## src/rtl/bram_arb_pkg.sv

```systemverilog
// bram_arb_pkg: shared state encoding and default burst limit for bram_arbiter
package bram_arb_pkg;
   typedef enum logic [1:0] {IDLE = 2'd0, OWN0 = 2'd1, OWN1 = 2'd2} state_t;
   localparam int DEFAULT_MAX_BURST = 16;
endpackage

```

## src/rtl/bram_arbiter.sv

```systemverilog
// bram_arbiter: two-requester burst arbiter driving one single-port BRAM.
// Define BRAM_ARB_RR_EN for round-robin selection from IDLE when both ports request.
module bram_arbiter
   import bram_arb_pkg::*;
#(
   parameter int RAM_WIDTH = 16,
   parameter int RAM_ADDR_BITS = 17,
   parameter int MAX_BURST = DEFAULT_MAX_BURST
) (
   input  logic                     clock,
   input  logic                     reset_n,
   input  logic                     req0,
   input  logic                     req1,
   input  logic                     we0,
   input  logic                     we1,
   input  logic [RAM_ADDR_BITS-1:0] addr0,
   input  logic [RAM_ADDR_BITS-1:0] addr1,
   input  logic [RAM_WIDTH-1:0]     wdata0,
   input  logic [RAM_WIDTH-1:0]     wdata1,
   output logic                     gnt0,
   output logic                     gnt1,
   output logic [RAM_WIDTH-1:0]     rdata0,
   output logic [RAM_WIDTH-1:0]     rdata1,
   output logic                     rvalid0,
   output logic                     rvalid1,
   output logic                     ram_enable,
   output logic                     write_enable,
   output logic [RAM_ADDR_BITS-1:0] address,
   output logic [RAM_WIDTH-1:0]     input_data,
   input  logic [RAM_WIDTH-1:0]     output_data
);
   localparam int CW = $clog2(MAX_BURST + 1);
   state_t state, state_nx;
   logic [CW-1:0] beats;
   logic own0, own1, req_own, req_oth, acc, rel, pick1;
   logic rd_v, rd_tag;
   logic [RAM_WIDTH-1:0] rd0_q, rd1_q;
   assign own0 = state == OWN0;
   assign own1 = state == OWN1;
   assign gnt0 = own0 & req0;
   assign gnt1 = own1 & req1;
   assign acc = gnt0 | gnt1;
   assign req_own = own1 ? req1 : req0;
   assign req_oth = own1 ? req0 : req1;
   assign rel = (own0 | own1) & (!req_own | (acc & (beats == CW'(MAX_BURST - 1))));
   assign ram_enable = acc;
   assign write_enable = (gnt0 & we0) | (gnt1 & we1);
   assign address = own1 ? addr1 : own0 ? addr0 : '0;
   assign input_data = own1 ? wdata1 : own0 ? wdata0 : '0;
`ifdef BRAM_ARB_RR_EN
   logic last_q;
   always_ff @(posedge clock or negedge reset_n)
      if (!reset_n) last_q <= 1'b1;
      else if (own0 | own1) last_q <= own1;
   assign pick1 = req1 & (!req0 | !last_q);
`else
   assign pick1 = req1 & !req0;
`endif
   // an unreachable encoding falls back to IDLE behaviour
   always_comb begin
      state_nx = state;
      if (!(own0 | own1))
         state_nx = (req0 | req1) ? (pick1 ? OWN1 : OWN0) : IDLE;
      else if (rel)
         state_nx = req_oth ? (own1 ? OWN0 : OWN1) : req_own ? state : IDLE;
   end
   always_ff @(posedge clock or negedge reset_n)
      if (!reset_n) begin
         state  <= IDLE;
         beats  <= '0;
         rd_v   <= 1'b0;
         rd_tag <= 1'b0;
         rd0_q  <= '0;
         rd1_q  <= '0;
      end else begin
         state  <= state_nx;
         beats  <= (rel || state_nx != state) ? '0 : beats + CW'(acc);
         rd_v   <= acc & !write_enable;
         rd_tag <= gnt1;
         if (rvalid0) rd0_q <= output_data;
         if (rvalid1) rd1_q <= output_data;
      end
   // read data is live from the BRAM on the return cycle, then held
   assign rvalid0 = rd_v & !rd_tag;
   assign rvalid1 = rd_v & rd_tag;
   assign rdata0 = rvalid0 ? output_data : rd0_q;
   assign rdata1 = rvalid1 ? output_data : rd1_q;
endmodule

```

## config.mk

```make
export PLATFORM = asap7
export DESIGN_NAME = bram_arbiter
export DESIGN_NICKNAME = d
export VERILOG_FILES = /design/src/rtl/bram_arb_pkg.sv /design/src/rtl/bram_arbiter.sv
export SDC_FILE = /design/constraint.sdc
export NUM_CORES = 1
export LEC_CHECK = 0
export BUFFER_PORTS_ARGS = -buffer_cell BUFx4_ASAP7_75t_R
export CAP_MARGIN = 15
export CELL_PAD_IN_SITES_DETAIL_PLACEMENT = 1
export CELL_PAD_IN_SITES_GLOBAL_PLACEMENT = 2
export CORE_ASPECT_RATIO = 1.2
export CORE_MARGIN = 1.5
export CORE_UTILIZATION = 26
export CORNER = WC
export DETAILED_ROUTE_END_ITERATION = 12
export PLACE_DENSITY_LB_ADDON = 0.15
export SLEW_MARGIN = 20
export SYNTH_ARGS = -nofsm -noshare
export SYNTH_HDL_FRONTEND = slang
export SYNTH_SLANG_ARGS = --single-unit
```

## constraint.sdc

```tcl
# times in ps, capacitances in fF
create_clock -name clock -period 470 [get_ports clock]
set_input_delay 47 -clock clock [delete_from_list [all_inputs] [get_ports clock]]
set_output_delay 47 -clock clock [all_outputs]
set_load 5 [all_outputs]
```

* After elaboration in Yosys (flattened, before gate mapping)
Cells that the tools add are included.
Widths: inputs -> output; s select.
** Storage, ports and cells
- Register bits after elaboration :: 41
- Bits of input ports :: 88
- Output and inout port bits :: 71
- Word-level logic and storage cells :: 47
** Cells by class
- Add/sub/neg operators :: 1
- Eq/ne operators :: 4
- Muxes and demuxes :: 16
- Bitwise gates (word level) :: 15
- Reductions and logical operators :: 5
** Operators by type and width (count)
- $mux 16 :: 4
- $mux 17 :: 2
- $mux 2 :: 7
- $and 1x1->1 :: 10
- $add 5x1->5 :: 1
- $eq 5x4->1 const B :: 1
- $mux 5 :: 1
- $or 1x1->1 :: 5
- $logic_not 1->1 :: 4
- $eq 2x1->1 const B :: 1
- $eq 2x2->1 const B :: 1
- $mux 1 :: 2
- $ne 2x2->1 :: 1
- $logic_or 1x1->1 :: 1

* Depth between registers and ports, before layout
Gate-level depths: netlist of the first run.
- Word-level depth :: 11
- Depth in mapped cells :: 7
- Mapped depth without buffers :: 5

* Least setup slack after synthesis of the first run
No wires, ideal clock.
- Path kind :: register to output
- From :: reg state[0]
- To :: out write_enable
- Data arrival time :: 361.7 ps
- Required time :: 423.0 ps
- Path slack :: 61.3 ps
- Cell stages (with the launch flop) :: 7
- Path buffers :: 2
- Cell sequence :: DFFASRHQNx1 INVx2 OR3x1 BUFx6f INVx1 AO32x1 BUFx2
** On the way
- Word-level cells in the longest chain between the ends :: 4
- Elaborated cells on any way between the ends :: 7
- Those cells by class :: eq/ne (2); bitwise (5)
** Ends and longest elaborated chain
- start: declaration :: RTL line bram_arbiter.sv:33 : state_t state, state_nx;
- start signal: assignment :: RTL line bram_arbiter.sv:76 : state <= state_nx;
- $eq 2x2->1 :: RTL line bram_arbiter.sv:39 : assign own1 = state == OWN1;
- $and 1x1->1 :: RTL line bram_arbiter.sv:41 : assign gnt1 = own1 & req1;
- named net gnt1 :: RTL line bram_arbiter.sv:21 : output logic gnt1,
- $and 1x1->1 :: RTL line bram_arbiter.sv:47 : assign write_enable = (gnt0 & we0) | (gnt1 & we1);
- $or 1x1->1 :: RTL line bram_arbiter.sv:47
- end: declaration :: RTL line bram_arbiter.sv:27 : output logic write_enable,
The timed path passes the listed nets, and every way through them passes these cells.

* Worst setup path in the final report of the first run
- From :: reg state[1]
- To :: out address[14]
** On the way
- Word-level cells in the longest chain between the ends :: 3
- Elaborated cells on any way between the ends :: 4
- Those cells by class :: eq/ne (2); mux (2)
** Ends and longest elaborated chain
- $eq 2x1->1 :: RTL line bram_arbiter.sv:38 : assign own0 = state == OWN0;
- $mux 17 :: RTL line bram_arbiter.sv:48 : assign address = own1 ? addr1 : own0 ? addr0 : '0;
- $mux 17 * :: RTL line bram_arbiter.sv:48
- end: declaration :: RTL line bram_arbiter.sv:28 : output logic [RAM_ADDR_BITS-1:0] address,
Every way passes the cells marked *; elsewhere a longest branch is shown, timed or not.

==> metrics.md, run 1 <==
| Metric | Value |
|---|---|
| Core Util, Final | 0.448 |
| Fin. Hold Viols | 0 |
| Finished Cell Area | 53.8 sq um |
| Synth unique cells | 24 |
| First-pass GRT wire length | 1.57 mm |
| Worst-skew pair later-pin latency | 81 ps |
| Cell Area, Synth | 32.1 sq um |
| Site row count | 44 |
| Placed Area | 51.7 sq um |
| Largest net degree at the start of global routing | 42 |
| Grt ovf | 0 |
| Area Overhead vs Synth | 67.6% |
| N_diodes | 0 |
| Die width | 13.1 microns |
| Leakage | 611 nW |
| Share of post-route cells with drive strength above 1 | 0.564 |
| RR Startpoint | state[1] |
| Final WL | 1.02 mm |
| FILL cells | 797 |
| All-layer global routing usage | 0.0620 |
| Crit path kind | flop to output pin |
| HPWL after DPL | 839 microns |
| Drc violations | 0 |
| Root buffer cell | BUFx4 |
| Total power | 0.000471 W |
| Die Y | 15.2 microns |
| #FFs+latches synth | 41 |
| Critical Path End Type | output pin |
| Via count | 2833 |
| Cell count after synthesis | 206 |
| Worst slew margin | 0.497 |
| Power per Cell Area | 8750 nW/um^2 |
| GPL Wtd Cong | 0.535 |
| DIE AREA | 199 sq um |
| Drt via density | 5.65 |
| Fin crit share | 0.970 |
| Routed Antenna Nets | 0 |
| Max_cap viols | 0 |
| Status | finished, final reports clean |
| Yosys warns | 1 |
| Final Max Tran Viols | 0 |
| Syn_area_per_cell | 0.156 sq um |
| Reg-to-Reg End | beats[0] |
| CTS H-tree lvls | 2 |
| Drt pass-1 iters | 2 |
| R2R depth | 6 |
| FMAX | 2.19 GHz |
| Worst Tran Pin Value | 161 ps |
| Starting Density | 0.268 |
| Final Setup Violations | 0 |
| Ports | 159 |
| Max IR drop VDD | 2500 uV |
| Clock-pin slew on the worst setup and hold paths | 36 ps |
| CTS tree | built |
| Setup crit start kind | flop |
| Reg area | 15.5 sq um |
| Drt initial violations | 19 |
| Core area | 120 sq um |
| TritonCTS buffer count | 5 |
| Detailed-route wire length per cell | 2.04 microns |
| Number of port buffers | 158 |
| Multi-input gate area | 14.8 sq um |
| CP Data Required Time | 423 ps |
| Clk_skew | 5.47 ps |
| Post-route minimum period | 456 ps |
| Final net count | 500 |
| Critical path fanouts, max | 20 |
| Clock Tree Buf Depth | 2 |
| Hold Crit Class | primary input to asynchronous set/reset pin |
| Clock Sinks | 41 |
| Vias in the first global route | 2853 |
| Sequential share of the synthesized area | 0.484 |
| CP Data Arrival Time | 409 ps |
| Reg2Reg Setup Slack | 35 ps |
[what timing repair did]
action                                 in CTS  in global routing
pin swaps                                   0                  2
resized for setup                           5                  3
endpoints found under the hold margin      41                  0
setup endpoints to repair                  36                 21
hold buffers                                1                  0
setup buffers                               2                 10
[where the power goes]
group	internal [W]	switching (W)
Combinational	0.000136	0.000145
Sequential	0.000125	0.0000149
Clock	0.0000229	0.0000254
[worst max path at each step]
stage                   end      from  slack (ps)
4_1_cts          ram_enable  state[0]          -2
3_5_place_dp       beats[0]  state[0]          50
5_1_grt         address[11]  state[1]          -1
2_1_floorplan  write_enable  state[0]          61
3_3_place_gp       beats[0]  state[0]          54
6_report        address[14]  state[1]          14
[routing by layer]
metal,GRT usage,wire length (microns)
M7,0,0
M6,0,0
M5,0.0391,92
M4,0.0543,161
M3,0.110,440
M2,0.106,328
[worst max-delay path, stage by stage (launching register included)]
cell	delay, ps
DFFASRHQNx1	119
INVx2	35
AND2x6	44
BUFx6f	35
AO22x1	43
BUFx4	49
[area by class of cell]
class	count	area share
clock buffers	7	0.0141
well taps	88	0.0477
multi-input cells	136	0.276
clock inverters	1	0.00136
repair buffers	175	0.328
flip-flops and latches	41	0.289
tie cells	41	0.0333
inverters	12	0.0106
[sequential cells by signal (all words and copies together) (netlist names)]
signal,count
rd_v,1
rd_tag,1
state,2
rd1_q,16
beats,5
rd0_q,16
[through the flow]
step	hold slack, ps	std cells	setup slack [ps]	setup TNS [ps]
5_1_grt	5.17	501	-1.34	-3.78
6_report	6.75	501	14.3	0
3_3_place_gp	86.5	480	54.3	0
2_1_floorplan	18.8	246	61.3	0
3_5_place_dp	87.1	480	49.7	0
4_1_cts	8.13	491	-2.44	-2.44
[cells in the final DEF, fill, tap and decap left out, types with 3 or more instances in the layout]
cell type and count:
BUFx4 162, DFFASRHQNx1 41, TIEHIx1 41, NAND2x1 34, OA21x2 34, AO22x1 33
BUFx2 13, INVx1 9, AND3x1 6, OR3x1 4, INVx2 3, AO21x1 3
AND2x2 3, BUFx6f 3
[synthesized netlist by cell type]
cell         number  share of area
AO21x1            3         0.0082
AND2x2            5          0.014
OAI21x1           2         0.0073
AND5x1            1         0.0036
OR3x1             5          0.014
INVx2             2         0.0036
XOR2x2            2          0.010
TIEHIx1           1         0.0014
AOI21x1           2         0.0073
AO31x2            2          0.015
NAND2x1          34          0.093
AO32x1            1         0.0036
OR5x1             1         0.0036
DFFASRHQNx1      41           0.48
BUFx6f            2         0.0091
AND3x1            6          0.016
OR2x2             2         0.0055
INVx1            10          0.014
AO221x1           1         0.0045
BUFx2            14          0.032
NOR3x1            1         0.0050
OA21x2           34           0.11
OA211x2           1         0.0036
AO22x1           33           0.13
[cells by family after synthesis]
family / synth area share
AND/OR/NAND/NOR: 0.154
buffers and inverters: 0.0582
flip-flops: 0.484
XOR/XNOR: 0.0100
other: 0.00136
AO/OA/AOI/OAI: 0.292
Power figures use the tool's default switching activity.
==> run 2, diff against run 1 <==
ABC_AREA = 1   (was default)
CORE_UTILIZATION = 27   (was 26)
==> run 2 against run 1 <==
Die area rose by 2.5%. Via count rose by 4.1%. First-iteration DRC count rose by 110%. Synthesized cell count rose by 8.7%. Clock power rose by 2%. Clock skew fell by 0.40 ps. Sequential cell count did not move. Non-clock buffer count fell by 5. Sequential share of layout area fell by 1.0 points. Total power rose by 44%. Critical path type unchanged. Critical endpoint is now address[16]. Largest cell class unchanged. Largest power group unchanged.
==> metrics.md, run 2 <==
| Metric | Value |
|---|---|
| Commonest non-fill, non-tap cells in the layout | BUFx4, NOR2x1, DFFASRHQNx1, TIEHIx1, AO21x1 |
| TritonCTS buffer count | 5 |
| GPL Wtd Cong | 0.522 |
| Power per Cell Area | 12200 nW/um^2 |
| Final WL | 1.05 mm |
| Share of post-route cells with drive strength above 1 | 0.451 |
| Core Util, Final | 0.447 |
| Core area | 125 sq um |
| Final Max Tran Viols | 0 |
| Root buffer cell | BUFx4 |
| Crit path cell chain | BUFx6f -> INVx11 -> NOR2x2 -> BUFx12f -> AO22x1 -> BUFx4 |
| Largest net degree at the start of global routing | 42 |
| Max_cap viols | 0 |
| Critical Path End Type | output pin |
| Fin crit share | 0.972 |
| CP Data Arrival Time | 410 ps |
| Worst slew margin | 0.522 |
| Via count | 2950 |
| Area Overhead vs Synth | 62.2% |
| Top cell type's share of synthesized area | 0.452 |
| Async S/R FF share, synth | 1.00 |
| Critical path fanouts, max | 36 |
| Final net count | 513 |
| Biggest regs | rd0_q (16), rd1_q (16), beats (5) |
| Die width | 13.3 microns |
| CTS H-tree lvls | 2 |
| Setup WS pre-CTS | 5.19 ps |
| All-layer global routing usage | 0.0618 |
| Clk_skew | 5.08 ps |
| Drt initial violations | 40 |
| Setup crit start kind | flop |
| Clock Sinks | 41 |
| Worst-skew pair later-pin latency | 82 ps |
| Leakage | 637 nW |
| Detailed-route wire length per cell | 2.04 microns |
| Clock-pin slew on the worst setup and hold paths | 37 ps |
| Status | finished, final reports clean |
| Site row count | 45 |
| Clock Tree Buf Depth | 2 |
| Final worst setup slack | 13.0 ps |
| N_diodes | 0 |
| Final Setup Violations | 0 |
| First-pass GRT wire length | 1.59 mm |
| Routed Antenna Nets | 0 |
| Count leader, synth | NOR2x1 |
| Die Y | 15.4 microns |
| FMAX | 2.19 GHz |
| Worst Tran Pin Value | 153 ps |
| Drt via density | 5.72 |
| Finished Cell Area | 55.8 sq um |
| Synth unique cells | 25 |
| Post-route minimum period | 457 ps |
| Sequential share of the synthesized area | 0.452 |
| Drt pass-1 iters | 4 |
| Cell count after synthesis | 224 |
| Starting Density | 0.276 |
| Hold Crit Class | primary input to asynchronous set/reset pin |
| Main synth FF type | DFFASRHQNx1 |
| Max IR drop VDD | 3270 uV |
| TNS Setup | 0 ps |
| Syn_area_per_cell | 0.153 sq um |
| Commonest cells post-synth | NOR2x1, DFFASRHQNx1, AO21x1, AO22x1, BUFx2 |
| Worst hold slack | 6.58 ps |
| Largest cells by area after synthesis | DFFASRHQNx1, NOR2x1, AO22x1 |
| HPWL after DPL | 863 microns |
| CP Data Required Time | 423 ps |
| Most common cell after layout, fill and taps aside | BUFx4 |
| DIE AREA | 204 sq um |
| Placed Area | 54.0 sq um |
| Cell Area, Synth | 34.4 sq um |
| Fin. Hold Viols | 0 |
| #FFs+latches synth | 41 |
| Slowest CP cell | DFFASRHQNx1 |
| CTS tree | built |
| Vias in the first global route | 3031 |
| Crit path kind | flop to output pin |
| Drc violations | 0 |
| Max stage delay on crit path | 100 ps |
| Grt ovf | 0 |
| Ports | 159 |
| Number of port buffers | 158 |
| Largest area contributor in the netlist | DFFASRHQNx1 |
| Yosys warns | 1 |
==> run 2: routing by layer <==
| layer | global-route usage | routed length, microns |
|---|---|---|
| M3 | 0.110 | 444 |
| M5 | 0.0358 | 100 |
| M6 | 0 | 0 |
| M4 | 0.0503 | 155 |
| M7 | 0 | 0 |
| M2 | 0.112 | 351 |
==> run 2: layout make-up <==
cell class | count | area, sq um
fillers | 816 | 68.9
repair buffers | 170 | 17.6
multi-input cells | 155 | 16.6
flip-flops and latches | 41 | 15.5
well taps | 90 | 2.62
tie cells | 41 | 1.79
inverters | 11 | 0.700
clock buffers | 6 | 0.685
clock inverters | 2 | 0.160
==> run 2: repair_timing <==
action | CTS | global route
setup buffers | 1 | 2
gates resized for setup | 9 | 7
pin swaps | 0 | 1
hold buffers | 1 | 0
endpoints found under the setup margin | 46 | 57
hold endpoints to repair | 41 | 0
gates cloned | 1 | 0
==> run 2: cell families (layout without fill, tap and decap cells) <==
logic type / after synthesis / in the layout / synth area share
simple gates: 70 / 70 / 0.204
flops: 41 / 41 / 0.452
xor+xnor: 4 / 4 / 0.0187
compound gates: 81 / 81 / 0.259
other cells: 1 / 41 / 0.00127
buf+inv: 27 / 189 / 0.0649
==> run 2: path summary, 6_finish.rpt <==
check                      slack (ps)            from  cells after the start           to
max in group asynchronous         413         reset_n                      2     rd0_q[1]
min in group clock                  7  output_data[7]                      2     rd1_q[7]
max reg2reg                        28        state[1]                     11     beats[3]
min reg2reg                       108        rd0_q[5]                      2     rd0_q[5]
max                                13        state[0]                      6  address[16]
min                                 7         reset_n                      2    rd1_q[11]
==> run 2: report_power, final <==
part | leakage (nW) | switching [W] | total (W) | internal [W]
Combinational | 534 | 0.000277 | 0.000489 | 0.000212
Clock | 14.0 | 0.0000272 | 0.0000494 | 0.0000222
Sequential | 89.7 | 0.0000156 | 0.000140 | 0.000124
==> run 2: stage by stage <==
stage	instances	power, W
after floorplan	264	0.000464
after global placement	503	0.000622
after detailed placement	503	0.000624
after CTS	514	0.000683
after global routing	516	0.000707
final	516	0.000678
==> run 2: worst max-delay path: cells and delay by family, from the launching register on <==
| kind | cells | cell delay (ps) |
|---|---|---|
| and+or+nand+nor | 1 | 21 |
| buffers and inverters | 4 | 149 |
| DFF | 1 | 100 |
| AOI/OAI and AO/OA | 1 | 46 |
==> run 3, diff against run 2 <==
CORE_ASPECT_RATIO = 2   (was 1.2)
clock period = 520 ps   (was 470 ps; I/O delays follow)
==> run 3 against run 2 <==
Critical path depth down 1. Sequential power shrank 9%. Clock power rose by 7.7%. Clock skew fell by 0.98 ps. Global-route usage grew 0.31 points. Non-clock buffer count decreased by 4. Sequential share of layout area down 0.080 points. Via count increased by 0.92%. Critical endpoint is now write_enable.
==> metrics.md, run 3 (synthesis results as in run 2) <==
| Metric | Value |
|---|---|
| Status | finished, final reports clean |
| N_diodes | 0 |
| DIE AREA | 208 sq um |
| R2R depth | 10 |
| Critical Path End Type | output pin |
| Final Max Tran Viols | 0 |
| Post-route minimum period | 501 ps |
| Placed Cells incl. Taps | 529 |
| Total power | 0.000612 W |
| All-layer global routing usage | 0.0649 |
| Die Y | 19.0 microns |
| Reg2Reg Setup Slack | 58 ps |
| Reg-to-Reg End | beats[1] |
| Setup crit start kind | flop |
| Site row count | 58 |
| Reg area | 15.5 sq um |
| Most common cell after layout, fill and taps aside | BUFx4 |
| Clock Sinks | 41 |
| Detailed-route wire length per cell | 2.05 microns |
| Drt via density | 5.53 |
| Largest net degree at the start of global routing | 42 |
| TNS Setup | 0 ps |
| Number of port buffers | 158 |
| Vias in the first global route | 3081 |
| Biggest regs | rd0_q (16), rd1_q (16), beats (5) |
| Finished Layout Cells | 538 |
| Root buffer cell | BUFx4 |
| Setup Buffers After CTS | 0 |
| FILL cells | 826 |
| Die width | 11.0 microns |
| First-pass GRT wire length | 1.69 mm |
| Crit path kind | flop to output pin |
| Max IR drop VDD | 2280 uV |
| Fin crit share | 0.963 |
| TritonCTS buffer count | 5 |
| Final net count | 509 |
| Hold Crit Class | primary input to flop |
| Fin. Hold Viols | 0 |
| CTS tree | built |
| Min-Delay Path Depth | 2 |
| Clock-pin slew on the worst setup and hold paths | 37 ps |
| Commonest non-fill, non-tap cells in the layout | BUFx4, NOR2x1, DFFASRHQNx1, TIEHIx1, AO21x1 |
| FMAX | 2.00 GHz |
| Max stage delay on crit path | 121 ps |
| Final Setup Violations | 0 |
| Worst Tran Pin Value | 156 ps |
| Drc violations | 0 |
| Power per Cell Area | 10900 nW/um^2 |
| Min-Delay Endpoint | rd1_q[2] |
| Grt ovf | 0 |
| Core area | 124 sq um |
| HP Start | output_data[2] |
| Area Overhead vs Synth | 62.7% |
| Ports | 159 |
| Critical path fanouts, max | 36 |
| Final WL | 1.11 mm |
| CP Data Required Time | 468 ps |
| Share of post-route cells with drive strength above 1 | 0.443 |
| Worst slew margin | 0.514 |
| Drt pass-1 iters | 4 |
| Starting Density | 0.276 |
| Drt initial violations | 40 |
| Multi-input gate area | 16.5 sq um |
| Worst-skew pair later-pin latency | 81 ps |
| GPL Wtd Cong | 0.540 |
| RR Startpoint | state[1] |
| Routed Antenna Nets | 0 |
| Clk_skew | 4.10 ps |
| Via count | 2977 |
| Crit path cell chain | INVx5 -> NOR2x1 -> BUFx6f -> AO32x1 -> BUFx4 |
| Leakage | 619 nW |
| CTS H-tree lvls | 2 |
| HPWL after DPL | 945 microns |
| Slowest CP cell | DFFASRHQNx1 |
| Clock Tree Buf Depth | 2 |
| RSZ-0062 raised after global routing | no |
| CP Data Arrival Time | 449 ps |
| Max_cap viols | 0 |
run 3: critical path, delay by kind of cell, from the launching register on:
kind                   cells  cell delay (ps)
AOI/OAI and AO/OA          1               64
buffers and inverters      3              138
DFF                        1              121
and+or+nand+nor            1               34
run 3: what timing repair did:
item,CTS,global route
hold buffers,1,0
hold endpoints to repair,41,0
gates resized for setup,5,4
endpoints found under the setup margin,34,28
run 3: stage by stage:
stage	instance area (sq um)	util	hold WS (ps)	setup slack [ps]
after CTS	55.8	0.449	10.3	3.37
final	55.9	0.450	12.4	19.4
after global placement	54.6	0.439	91.1	54.4
after floorplan	36.1	-	23.8	88.0
after detailed placement	54.6	0.439	90.8	42.9
after global routing	55.9	0.450	8.10	0.453
run 3: area by class of cell:
cell class / count / share of cell area
multi-input cells: 155 / 0.296
tie cells: 41 / 0.0321
well taps: 116 / 0.0605
flip-flops and latches: 41 / 0.278
inverters: 11 / 0.0123
repair buffers: 166 / 0.302
clock buffers: 8 / 0.0190
run 3: how the worst max path moves through the flow:
stage / from / endpoint
floorplan: state[1] / beats[0]
global placement: state[0] / beats[2]
detailed placement: state[0] / beats[1]
CTS: state[1] / address[12]
global route: state[1] / write_enable
finish: state[1] / write_enable
run 3: routing by layer:
metal | global-route usage | share of wire | vias to the layer above | wire length (microns)
M7 | 0 | 0 | - | 0
M6 | 0 | 0 | 0 | 0
M5 | 0.0332 | 0.071 | 2 | 79
M4 | 0.0611 | 0.18 | 66 | 195
M3 | 0.134 | 0.48 | 233 | 533
M2 | 0.0920 | 0.27 | 1558 | 297
M1 | - | - | 1118 | -
run 3: power breakdown:
group	internal [W]	switching, W	leakage (nW)
clock	0.0000299	0.0000232	19.1
sequential	0.000112	0.0000149	89.7
combinational	0.000182	0.000249	511
total	0.000324	0.000287	619
